$ cat src/rtl/bram_pkg.sv
// Shared types for the BRAM DMA engine: FSM states and transfer mode encodings.
package bram_pkg;

   typedef enum logic [2:0] {
      StIdle,
      StRdReq,
      StRdGap,
      StWr,
      StFinish
   } dma_state_e;

   typedef enum logic {
      ModeCopy = 1'b0,
      ModeFill = 1'b1
   } dma_mode_e;

endpackage

$ cat src/rtl/dma_timeout_ctr.sv
// Read wait counter: counts enabled cycles and flags the last permitted wait cycle.
module dma_timeout_ctr #(
   parameter int unsigned Limit = 15
) (
   input  logic clk,
   input  logic rst_n,
   input  logic clr_i,
   input  logic en_i,
   output logic expired_o
);

   localparam int unsigned CntW = $clog2(Limit + 1);

   logic [CntW-1:0] cnt_q, cnt_d;

   always_comb begin
      cnt_d = cnt_q;
      if (clr_i) begin
         cnt_d = '0;
      end else if (en_i) begin
         cnt_d = cnt_q + 1'b1;
      end
   end

   always_ff @(posedge clk or negedge rst_n) begin
      if (!rst_n) begin
         cnt_q <= '0;
      end else begin
         cnt_q <= cnt_d;
      end
   end

   // High while the counter sits on the Limit-th wait cycle.
   assign expired_o = (cnt_q == CntW'(Limit - 1));

endmodule

$ cat src/rtl/bram_dma_engine.sv
// Byte-wide DMA engine: copies or fills a memory region through a single-port
// handshake interface, with read timeout detection.
module bram_dma_engine
   import bram_pkg::*;
#(
   parameter int unsigned TIMEOUT = 15
) (
   input  logic        clk,
   input  logic        rst_n,
   input  logic        start,
   input  logic        mode,
   input  logic [15:0] src_addr,
   input  logic [15:0] dst_addr,
   input  logic [15:0] length,
   input  logic [7:0]  fill_data,
   output logic        busy,
   output logic        done,
   output logic        error,
   output logic        mem_cs,
   output logic        mem_we,
   output logic [15:0] mem_addr,
   output logic [7:0]  mem_wdata,
   input  logic [7:0]  mem_rdata,
   input  logic        mem_dr
);

   dma_state_e  state_q, state_d;
   dma_mode_e   mode_q, mode_d;
   logic [15:0] src_q, src_d;
   logic [15:0] dst_q, dst_d;
   logic [15:0] cnt_q, cnt_d;
   logic [7:0]  fill_q, fill_d;
   logic [7:0]  data_q, data_d;
   logic        error_q, error_d;
   logic        wait_clr, wait_en, wait_expired;

   assign wait_clr = (state_q != StRdReq) || mem_dr;
   assign wait_en  = (state_q == StRdReq) && !mem_dr;

   dma_timeout_ctr #(
      .Limit(TIMEOUT)
   ) u_timeout (
      .clk       (clk),
      .rst_n     (rst_n),
      .clr_i     (wait_clr),
      .en_i      (wait_en),
      .expired_o (wait_expired)
   );

   always_comb begin
      state_d = state_q;
      mode_d  = mode_q;
      src_d   = src_q;
      dst_d   = dst_q;
      cnt_d   = cnt_q;
      fill_d  = fill_q;
      data_d  = data_q;
      error_d = error_q;
      unique case (state_q)
         StIdle: begin
            if (start) begin
               mode_d  = dma_mode_e'(mode);
               src_d   = src_addr;
               dst_d   = dst_addr;
               cnt_d   = length;
               fill_d  = fill_data;
               error_d = 1'b0;
               if (length == 16'd0) begin
                  state_d = StFinish;
               end else if (mode == ModeFill) begin
                  state_d = StWr;
               end else begin
                  state_d = StRdReq;
               end
            end
         end
         StRdReq: begin
            if (mem_dr) begin
               data_d  = mem_rdata;
               state_d = StRdGap;
            end else if (wait_expired) begin
               error_d = 1'b1;
               state_d = StFinish;
            end
         end
         StRdGap: state_d = StWr;
         StWr: begin
            cnt_d = cnt_q - 16'd1;
            dst_d = dst_q + 16'd1;
            if (mode_q == ModeCopy) begin
               src_d = src_q + 16'd1;
            end
            if (cnt_q == 16'd1) begin
               state_d = StFinish;
            end else if (mode_q == ModeFill) begin
               state_d = StWr;
            end else begin
               state_d = StRdReq;
            end
         end
         StFinish: state_d = StIdle;
         default:  state_d = StIdle;
      endcase
   end

   always_ff @(posedge clk or negedge rst_n) begin
      if (!rst_n) begin
         state_q <= StIdle;
         mode_q  <= ModeCopy;
         src_q   <= '0;
         dst_q   <= '0;
         cnt_q   <= '0;
         fill_q  <= '0;
         data_q  <= '0;
         error_q <= 1'b0;
      end else begin
         state_q <= state_d;
         mode_q  <= mode_d;
         src_q   <= src_d;
         dst_q   <= dst_d;
         cnt_q   <= cnt_d;
         fill_q  <= fill_d;
         data_q  <= data_d;
         error_q <= error_d;
      end
   end

   // Outputs decode from state only, so reset clears them without waiting for a clock.
   always_comb begin
      busy      = (state_q == StRdReq) || (state_q == StRdGap) || (state_q == StWr);
      done      = (state_q == StFinish);
      error     = error_q;
      mem_cs    = (state_q == StRdReq) || (state_q == StWr);
      mem_we    = (state_q == StWr);
      mem_addr  = 16'h0000;
      mem_wdata = 8'h00;
      if (state_q == StRdReq) begin
         mem_addr = src_q;
      end else if (state_q == StWr) begin
         mem_addr  = dst_q;
         mem_wdata = (mode_q == ModeFill) ? fill_q : data_q;
      end
   end

endmodule

$ cat config.mk
export PLATFORM = ihp-sg13g2
export DESIGN_NAME = bram_dma_engine
export DESIGN_NICKNAME = d
export VERILOG_FILES = /design/src/rtl/bram_pkg.sv /design/src/rtl/dma_timeout_ctr.sv /design/src/rtl/bram_dma_engine.sv
export SDC_FILE = /design/constraint.sdc
export NUM_CORES = 1
export LEC_CHECK = 0
export ABC_AREA = 1
export BUFFER_PORTS_ARGS = -buffer_cell sg13g2_buf_2
export CORE_ASPECT_RATIO = 1.2
export CORE_MARGIN = 20
export CORE_UTILIZATION = 45
export DETAILED_ROUTE_END_ITERATION = 7
export PLACE_DENSITY = 0.68
export SLEW_MARGIN = 10
export SYNTH_ARGS = -nofsm -noshare
export SYNTH_HDL_FRONTEND = slang
export SYNTH_SLANG_ARGS = --single-unit
$ cat constraint.sdc
create_clock -name clk -period 1.5 [get_ports clk]
set_clock_uncertainty 0.05 [all_clocks]
set_input_delay 0.075 -clock clk [delete_from_list [all_inputs] [get_ports clk]]
set_output_delay 0.075 -clock clk [all_outputs]
set_load 0.05 [all_outputs]
# After elaboration in Yosys (flattened, before gate mapping)
# Index checks and enable logic that the tools add are counted.
# totals
register_bits,73
out_inout_bits,29
elab_cells,68
# op_classes
add_sub_neg,4
n_eq_ne,12
muxes,26
n_reduce_logical,17
# op_table
operator,n
$mux W16,6
$pmux W16 S2,3
$add A16 B1 Y16 const B,2
$mux W8,3
$eq A16 B1 Y1 const B,1
$logic_not A16 Y1,1
$sub A16 B1 Y16 const B,1
$mux W3,5
$pmux W3 S4,1
$mux W4,2
$reduce_and A2 Y1,4
$eq A3 B2 Y1 const B,2
$ne A2 B2 Y1 const B,3
$reduce_bool A2 Y1,3
$add A4 B1 Y4 const B,1
$eq A4 B4 Y1 const B,1
$logic_or A1 B1 Y1,4
$mux W2,2
$reduce_and A4 Y1,1
$eq A3 B1 Y1 const B,1
$eq A3 B3 Y1 const B,1
$logic_not A3 Y1,1
$mux W1,3
$ne A3 B1 Y1 const B,1
other kinds (6),6

# Longest topological paths before layout
# Gate-level depths: netlist of the first run.
# logic_depth
ltp_word,4
mapped_depth,14
ltp_nobuf,14

# Cells and area by module
# Synthesis of the first run repeated with hierarchy kept, for this count alone.
# unflattened
cells_unflattened,537
hier_area_um2,7498.1
# by_module_without_submodules
module,instances,cells_per_inst,area_each_um2
bram_dma_engine,1,513,7133.4
dma_timeout_ctr,1,24,364.7

# Worst setup path before layout of the first run
# OpenSTA, ideal clock, no wires.
# synth_timing
kind,reg-to-output
from,reg state_q[0]
to,out mem_addr[10]
arrival_ns,1.703
path_slack_ns,-0.328
path_stages_with_launch,8
n_path_buf,3
path_cell_list,dfrbpq_1 > inv_1 > nor2_1 > nand2_1 > buf_1 > buf_1 > buf_1 > o21ai_1
# synth_between
elab_chain_len,3
word_cells_on_any_way,4
classes_between,eq/ne (2); mux (2)
# synth_rtl
element,line_no,rtl
start: declaration,bram_dma_engine.sv:27,"dma_state_e state_q, state_d;"
start signal: assignment,bram_dma_engine.sv:108,state_q <= StIdle;
start signal: assignment,bram_dma_engine.sv:117,state_q <= state_d;
$eq A3 B2 Y1,bram_dma_engine.sv:139,end else if (state_q == StWr) begin
$mux W16,bram_dma_engine.sv:139,
$mux W16 *,bram_dma_engine.sv:137,if (state_q == StRdReq) begin
end: declaration,bram_dma_engine.sv:21,"output logic [15:0] mem_addr,"
# Mark *: on every way between the ends. The rest lies on a longest branch, timed or not.

# Worst setup path after layout of the first run
# layout_timing
from,reg dst_q[1]
to,reg dst_q[14]
# layout_between
elab_chain_len,2
# layout_rtl
element,line_no,rtl
start: declaration,bram_dma_engine.sv:30,"logic [15:0] dst_q, dst_d;"
start signal: assignment,bram_dma_engine.sv:120,dst_q <= dst_d;
$add A16 B1 Y16,bram_dma_engine.sv:89,dst_d = dst_q + 16'd1;
$pmux W16 S2,bram_dma_engine.sv:59,unique case (state_q)
# Every way passes these cells.
# A chain may end at the register's enable or synchronous reset.

==> summary.txt, run 1 <==
Outcome
  • Outcome: complete, but fails checks
  • Failing checks: max-fanout violations, negative setup slack

Clock network
  • Htree depth: 4
  • Clock-pin slew reported for the worst setup and hold paths after clock tree synthesis: 0.03 ns
  • Clock buffer depth: 2
  • Number of sinks handled by clock tree synthesis: 73
  • Number of buffers inserted during clock tree synthesis: 17
  • Clock root buffer: buf_4
  • CTS tree: done
  • Clock latency at the later pin of the worst-skew pair: 0.34 ns

Power
  • Leakage power figure: 412 nW
  • Switching power of the nets: 3.38 mW
  • Switching fraction of total power: 34.3%
  • Pwr Total: 9.84 mW
  • Fraction of power consumed by sequential logic: 43.9%
  • VDD IR max: 0.0112 V
  • Internal Pwr Total: 6.46 mW
  • Part of the power in combinational logic: 42.4%
  • Pwr per Cell Area: 892 nW/um2
  • Part of the total power dissipated in the clock network: 13.7%

STA
  • Max Slew Vio Count: 0
  • Slew of the pin with the lowest slew margin: 0.247 ns
  • Final total negative setup slack: -0.00944 ns
  • Setup Viol. Count Final: 1
  • Final Hold Viols: 0
  • Worst hold margin: 0.0528 ns
  • Part of the cycle the worst path needs: 101%
  • Unrepaired setup endpoints after global routing: yes
  • Slew margin rel.: 90.1%
  • Highest achievable clock rate: 662 MHz
  • Number of max-fanout violations in the final report: 1
  • Clock period minus worst slack: 1.51 ns
  • PnR worst setup slack: -0.00944 ns

Floorplan
  • Vertical die dimension: 182 um
  • # IOs: 98
  • Effective utilization at floorplan: 47.1%
  • Standard cell core area: 16100 um2
  • Die Outline Area: 28900 um2
  • Tap cell count: 0
  • DIE WIDTH: 158 um
  • Number of standard-cell rows in the floorplan: 36

Detailed routing
  • Post-Route WL: 18700 um
  • Metal4 layer wire length in the routed design: 852 um
  • Pre-Repair DR Iteration Count: 5
  • Total via count in the routed design: 4568
  • Via density per instance: 5.69
  • DRC Markers: 0
  • Wire length on Metal3: 7490 um
  • Detailed-route wire length per cell: 23.3 um
  • Detailed-routing wirelength on Metal2: 10400 um
  • First-iteration detailed-routing DRC count: 281
  • ANT nets after route: 0

Yosys
  • Post-Syn Nets: 604
  • Top flip-flop cell by instance count after synthesis: dfrbpq_1
  • Register bit total from synthesis: 73
  • Dominant cells by area after synthesis: dfrbpq_1 47%, nand2_1 8.9%, o21ai_1 8.6%, inv_1 4.7%, a21oi_1 4.6%
  • Syn. warnings: 1
  • Avg Cell Area, Syn: 14.2 um2
  • Syn Std Cell Area: 7580 um2
  • Library cell occupying the most area in the post-synthesis netlist: dfrbpq_1
  • Most frequent cell after synthesis: nand2_1
  • Synthesized instance count: 535
  • Number of different library cells in the post-synthesis netlist: 28
  • Fraction of the yosys area taken by sequential cells: 47.2%
  • Most frequent cells after synthesis: 93 x nand2_1, 73 x dfrbpq_1, 72 x o21ai_1
  • Top-area cell type share of the netlist area: 47.2%

Setup path
  • Kind of launch point of the worst setup path: flip-flop
  • Crit Reg-Reg Startpoint: dst_q[1]
  • Cell seen most often among critical-path stages: nor2_2
  • Worst-case reg-to-reg path depth: 14
  • Buffer and inverter count on the worst path: 1
  • Arr. time, crit path: 1.68 ns
  • Max stage delay cell, worst path: dfrbpq_1
  • Cell class contributing the biggest share of worst-path delay: simple AND/OR/NAND/NOR gates
  • Critical path, cell by cell: nand2_2 > nor2_2 > nand2_2 > nor2_2 > nand3_1 > nor2_2 > nand3_1 > nor2_2 > nand3_1 > nor2_2 > inv_2 > nand2_2 > nand3_1 > nand2_1
  • Highest fanout seen on the critical path: 3
  • Endpoint kind of the worst setup timing path: flip-flop
  • Category of the critical setup timing path: reg -> reg
  • Longest individual stage delay on the worst path: 0.19 ns
  • Worst endpoint required time: 1.67 ns
  • Endpoint of the most critical register-to-register path: dst_q[14]
  • Reg2reg setup slack: -0.009 ns

Job
  • Max-cap violation count: 0

Global routing
  • Via count of the first global-routing pass: 4442
  • Overflow after GRT: 0
  • Combined global-route utilization of all metal layers: 8.54%
  • First-pass GRT wire length: 28400 um
  • Number of antenna violations at the first check in global routing: 0
  • Largest net degree at the start of global routing: 17

Placement
  • RePlAce Congestion: 0.548
  • I/O Buffers: 97
  • Post-place setup slack: -0.0125 ns
  • Estimated wirelength of the detail-placed design: 13700 um

Finish
  • Share of final-layout standard cells stronger than drive strength 1: 25.7%
  • Final core utilization: 68.6%
  • Antenna diodes: 0
  • Area added between synthesis and finish: 45.6%
  • Post-layout net count: 867

Min path
  • Hold Crit Depth: 7
  • Worst Hold Path EP: cnt_q[15]
  • Worst hold path class: in -> reg
  • Hold path start: length[15]
## power groups by stage
stage                     registers [mW]  logic [mW]  clock network (mW)
after floorplan                     4.16        2.49                   0
after global placement              4.25        3.39                   0
after detailed placement            4.27        3.45                   0
after CTS                           4.26        3.73                1.36
after global routing                4.40        4.56                1.45
final                               4.32        4.17                1.35
## layout make-up
cell class              count  area (um2)
flip-flops and latches     73        3610
multi-input cells         372        3470
clock inverters             7        38.1
fillers                   751        5040
repair buffers            265        3120
inverters                  69         399
clock buffers              17         392
## how the worst max path moves through the flow
| stage | start | end | slack, ns | cells past startpoint |
|---|---|---|---|---|
| finish | dst_q[1] | dst_q[14] | -0.009 | 14 |
| global route | dst_q[1] | dst_q[14] | -0.13 | 14 |
| CTS | state_q[0] | mem_addr[5] | -0.01 | 7 |
| detailed placement | dst_q[0] | dst_q[14] | -0.01 | 14 |
| global placement | dst_q[0] | dst_q[14] | 0.07 | 14 |
| floorplan | state_q[0] | mem_addr[10] | 0.02 | 7 |
## placed cells by master (no fill, tap or decap), types with 24 or more instances in the layout
cell type / count
inv_1: 65
o21ai_1: 72
dfrbpq_1: 57
buf_2: 86
dlygate4sd3_1: 67
nand3_1: 25
buf_4: 24
nand2_1: 79
buf_1: 78
a21oi_1: 37
nor2_1: 40
## routing by layer
metal	share of wire, %	GRT usage (%)
Metal2	55	22.6
Metal3	40	12.7
Metal4	4.6	0.111
Metal5	0	0
## registers in the layout, summed over array words and instances (netlist names)
register / flops
mode_q: 1
cnt_q: 16
src_q: 16
dst_q: 16
u_timeout.cnt_q: 4
fill_q: 8
state_q: 3
error: 1
data_q: 8
## per-stage QoR
| step | cell area [um2] | std cells |
|---|---|---|
| after floorplan | 7590 | 535 |
| after global placement | 8780 | 678 |
| after detailed placement | 8780 | 678 |
| after CTS | 10500 | 774 |
| after global routing | 11000 | 803 |
| final | 11000 | 803 |
## worst reg2reg max path, stage by stage, from the launching register on
cell      delay, ns
dfrbpq_1       0.19
nand2_2        0.07
nor2_2         0.07
nand2_2        0.06
nor2_2         0.07
nand3_1        0.13
nor2_2         0.10
nand3_1        0.13
nor2_2         0.08
nand3_1        0.13
nor2_2         0.13
inv_2          0.06
nand2_2        0.03
nand3_1        0.07
nand2_1        0.04
## kinds of logic (layout without fill, tap and decap cells)
group | count (synthesis) | after routing | synth area share [%]
AND/OR/NAND/NOR | 222 | 222 | 24.5
XOR/XNOR | 4 | 4 | 0.767
flip-flops | 73 | 73 | 47.2
multiplexers | 9 | 9 | 2.16
AO/OA/AOI/OAI | 137 | 137 | 17.4
buffers and inverters | 90 | 358 | 8.00
## repair_timing
item	CTS	global route
endpoints found under the hold margin	70	0
gates cloned	0	0
pin swaps	8	30
setup endpoints to repair	22	42
setup buffers	4	31
resized for setup	24	74
hold buffers	68	0
Power figures use the tool's default switching activity.
==> run 2: changes to the inputs <==
RECOVER_POWER = 50   (was unset)
==> run 2 against run 1 <==
  * The run still ends with max-fanout violations, negative setup slack unresolved
  * Count of clock-buffer cells in the layout is the same
  * Non-clock buffer count is the same
  * Wire length is essentially flat
  * Worst hold slack gained 0.0015 ns
  * Maximum frequency grew 0.16%
  * Core utilization is essentially flat
  * Critical endpoint unchanged
  * Power is essentially flat
  * Global-route usage is the same
  * Final cell count is the same
==> summary.txt, run 2 (synthesis results as in run 1) <==
Outcome
  • Outcome: complete, but fails checks
  • Failing checks: max-fanout violations, negative setup slack

Clock network
  • Number of sinks handled by clock tree synthesis: 73 (unchanged)
  • Clock root buffer: buf_4
  • Clock buffer depth: 2 (unchanged)
  • Number of buffers inserted during clock tree synthesis: 17 (unchanged)
  • Htree depth: 4 (unchanged)
  • CTS tree: done
  • Clock latency at the later pin of the worst-skew pair: 0.33 ns (about the same)
  • Clock-pin slew reported for the worst setup and hold paths after clock tree synthesis: 0.03 ns (about the same)

STA
  • Setup Viol. Count Final: 1 (unchanged)
  • Slew of the pin with the lowest slew margin: 0.247 ns (-0.0000486 ns)
  • Slew margin rel.: 90.1% (about the same)
  • Part of the cycle the worst path needs: 100% (-0.16 points)
  • PnR worst setup slack: -0.00699 ns (+0.00245 ns)
  • Worst hold margin: 0.0543 ns (+0.00146 ns)
  • Highest achievable clock rate: 664 MHz (+0.16%)
  • Number of max-fanout violations in the final report: 1 (unchanged)
  • Final Hold Viols: 0 (unchanged)
  • Clock period minus worst slack: 1.51 ns (-0.00245 ns)
  • Unrepaired setup endpoints after global routing: yes
  • Max Slew Vio Count: 0 (unchanged)

Job
  • Max-cap violation count: 0 (unchanged)

Global routing
  • Combined global-route utilization of all metal layers: 8.54% (unchanged)
  • Number of antenna violations at the first check in global routing: 0 (unchanged)
  • Overflow after GRT: 0 (unchanged)
  • Largest net degree at the start of global routing: 17 (unchanged)
  • First-pass GRT wire length: 28400 um (unchanged)
  • Via count of the first global-routing pass: 4442 (unchanged)

Detailed routing
  • Pre-Repair DR Iteration Count: 5 (unchanged)
  • Detailed-route wire length per cell: 23.3 um (about the same)
  • Total via count in the routed design: 4573 (+0.11%)
  • Post-Route WL: 18700 um (about the same)
  • Via density per instance: 5.69 (+0.11%)
  • ANT nets after route: 0 (unchanged)
  • First-iteration detailed-routing DRC count: 283 (+0.71%)
  • DRC Markers: 0 (unchanged)

Setup path
  • Kind of launch point of the worst setup path: flip-flop
  • Max stage delay cell, worst path: dfrbpq_1
  • Longest individual stage delay on the worst path: 0.19 ns (about the same)
  • Critical path, cell by cell: nand2_2 > nor2_2 > nand2_2 > nor2_2 > nand3_1 > nor2_2 > nand3_1 > nor2_2 > nand3_1 > nor2_2 > inv_2 > nand2_2 > nand3_1 > nand2_1
  • Category of the critical setup timing path: reg -> reg
  • Endpoint kind of the worst setup timing path: flip-flop
  • Highest fanout seen on the critical path: 3 (unchanged)
  • Cell seen most often among critical-path stages: nor2_2
  • Worst endpoint required time: 1.66 ns (about the same)
  • Arr. time, crit path: 1.67 ns (about the same)

Finish
  • Commonest non-fill, non-tap cells in the layout: 83 x buf_2, 81 x buf_1, 79 x nand2_1
  • Final core utilization: 68.6% (about the same)
  • Antenna diodes: 0 (unchanged)
  • Post-layout net count: 867 (unchanged)
  • Share of final-layout standard cells stronger than drive strength 1: 25.2% (-0.50 points)
  • Leading cell type in the layout, fill and taps excluded: buf_2
  • Area added between synthesis and finish: 45.5% (about the same)
  • Finished Cell Area: 11000 um2 (about the same)
  • Registers with the most flip-flops: cnt_q (16), dst_q (16), src_q (16)

Floorplan
  • Vertical die dimension: 182 um (unchanged)
  • Standard cell core area: 16100 um2 (unchanged)
  • Die Outline Area: 28900 um2 (unchanged)
  • DIE WIDTH: 158 um (unchanged)
  • # IOs: 98 (unchanged)
  • Effective utilization at floorplan: 47.1% (unchanged)
  • Number of standard-cell rows in the floorplan: 36 (unchanged)
  • Tap cell count: 0 (unchanged)

Power
  • VDD IR max: 0.0112 V (-0.47%)
  • Pwr per Cell Area: 892 nW/um2 (about the same)
  • Switching power of the nets: 3.37 mW (-0.17%)
  • Fraction of power consumed by sequential logic: 44.0% (about the same)
  • Leakage power figure: 412 nW (about the same)
  • Switching fraction of total power: 34.3% (about the same)
  • Pwr Total: 9.83 mW (about the same)
  • Part of the power in combinational logic: 42.4% (about the same)
  • Internal Pwr Total: 6.46 mW (about the same)
  • Part of the total power dissipated in the clock network: 13.7% (about the same)

Min path
  • Worst hold path class: in -> reg

Placement
  • RePlAce Congestion: 0.548 (unchanged)
  • Estimated wirelength of the detail-placed design: 13700 um (unchanged)
  • I/O Buffers: 97 (unchanged)
  • Total placed instance area: 8780 um2 (unchanged)
[run 2: worst max-delay path, delay by kind of cell (launching register included)]
kind                   cells  cell delay, ns
buffers and inverters      1            0.06
DFF                        1            0.19
and+or+nand+nor           13            1.09
[run 2: path summary, 6_finish.rpt]
path	startpoint	end	slack, ns	cells after the start
worst max-delay path	dst_q[1]	dst_q[14]	-0.007	14
worst min register to register	data_q[3]	data_q[3]	0.24	2
worst min-delay path	length[15]	cnt_q[15]	0.05	7
max in group asynchronous	rst_n	data_q[7]	0.48	5
min in group asynchronous	rst_n	src_q[15]	0.33	2
worst max register to register	dst_q[1]	dst_q[14]	-0.007	14
[run 2: repair_timing]
action                                  4_1_cts  5_1_grt
hold buffers                                 68        0
gates resized for setup                      24       74
endpoints found under the setup margin       22       42
hold endpoints to repair                     70        0
setup buffers                                 4       31
pin swaps                                     8       30
[run 2: through the flow]
step / setup TNS [ns] / instances / setup WS (ns)
2_1_floorplan: 0 / 535 / 0.0182
3_3_place_gp: 0 / 678 / 0.0745
3_5_place_dp: -0.0129 / 678 / -0.0125
4_1_cts: -0.0173 / 774 / -0.0130
5_1_grt: -1.25 / 803 / -0.130
6_report: -0.00699 / 803 / -0.00699
[run 2: per-layer routing]
metal,wire [um],vias to the layer above,GRT usage [%]
Metal3,7470,151,12.7
Metal4,857,4,0.111
Metal2,10300,2041,22.6
Metal1,-,2377,-
Metal5,17,-,0
[run 2: final cells by class]
type | instances | area (um2)
fillers | 752 | 5050
repair buffers | 265 | 3120
clock buffers | 17 | 392
inverters | 69 | 397
clock inverters | 7 | 38.1
flip-flops and latches | 73 | 3610
multi-input cells | 372 | 3470
[run 2: power by group through the flow]
stage	logic [mW]	registers, mW	clock network [mW]
2_1_floorplan	2.49	4.16	0
3_3_place_gp	3.39	4.25	0
3_5_place_dp	3.45	4.27	0
4_1_cts	3.73	4.26	1.36
5_1_grt	4.55	4.40	1.45
6_report	4.17	4.32	1.34
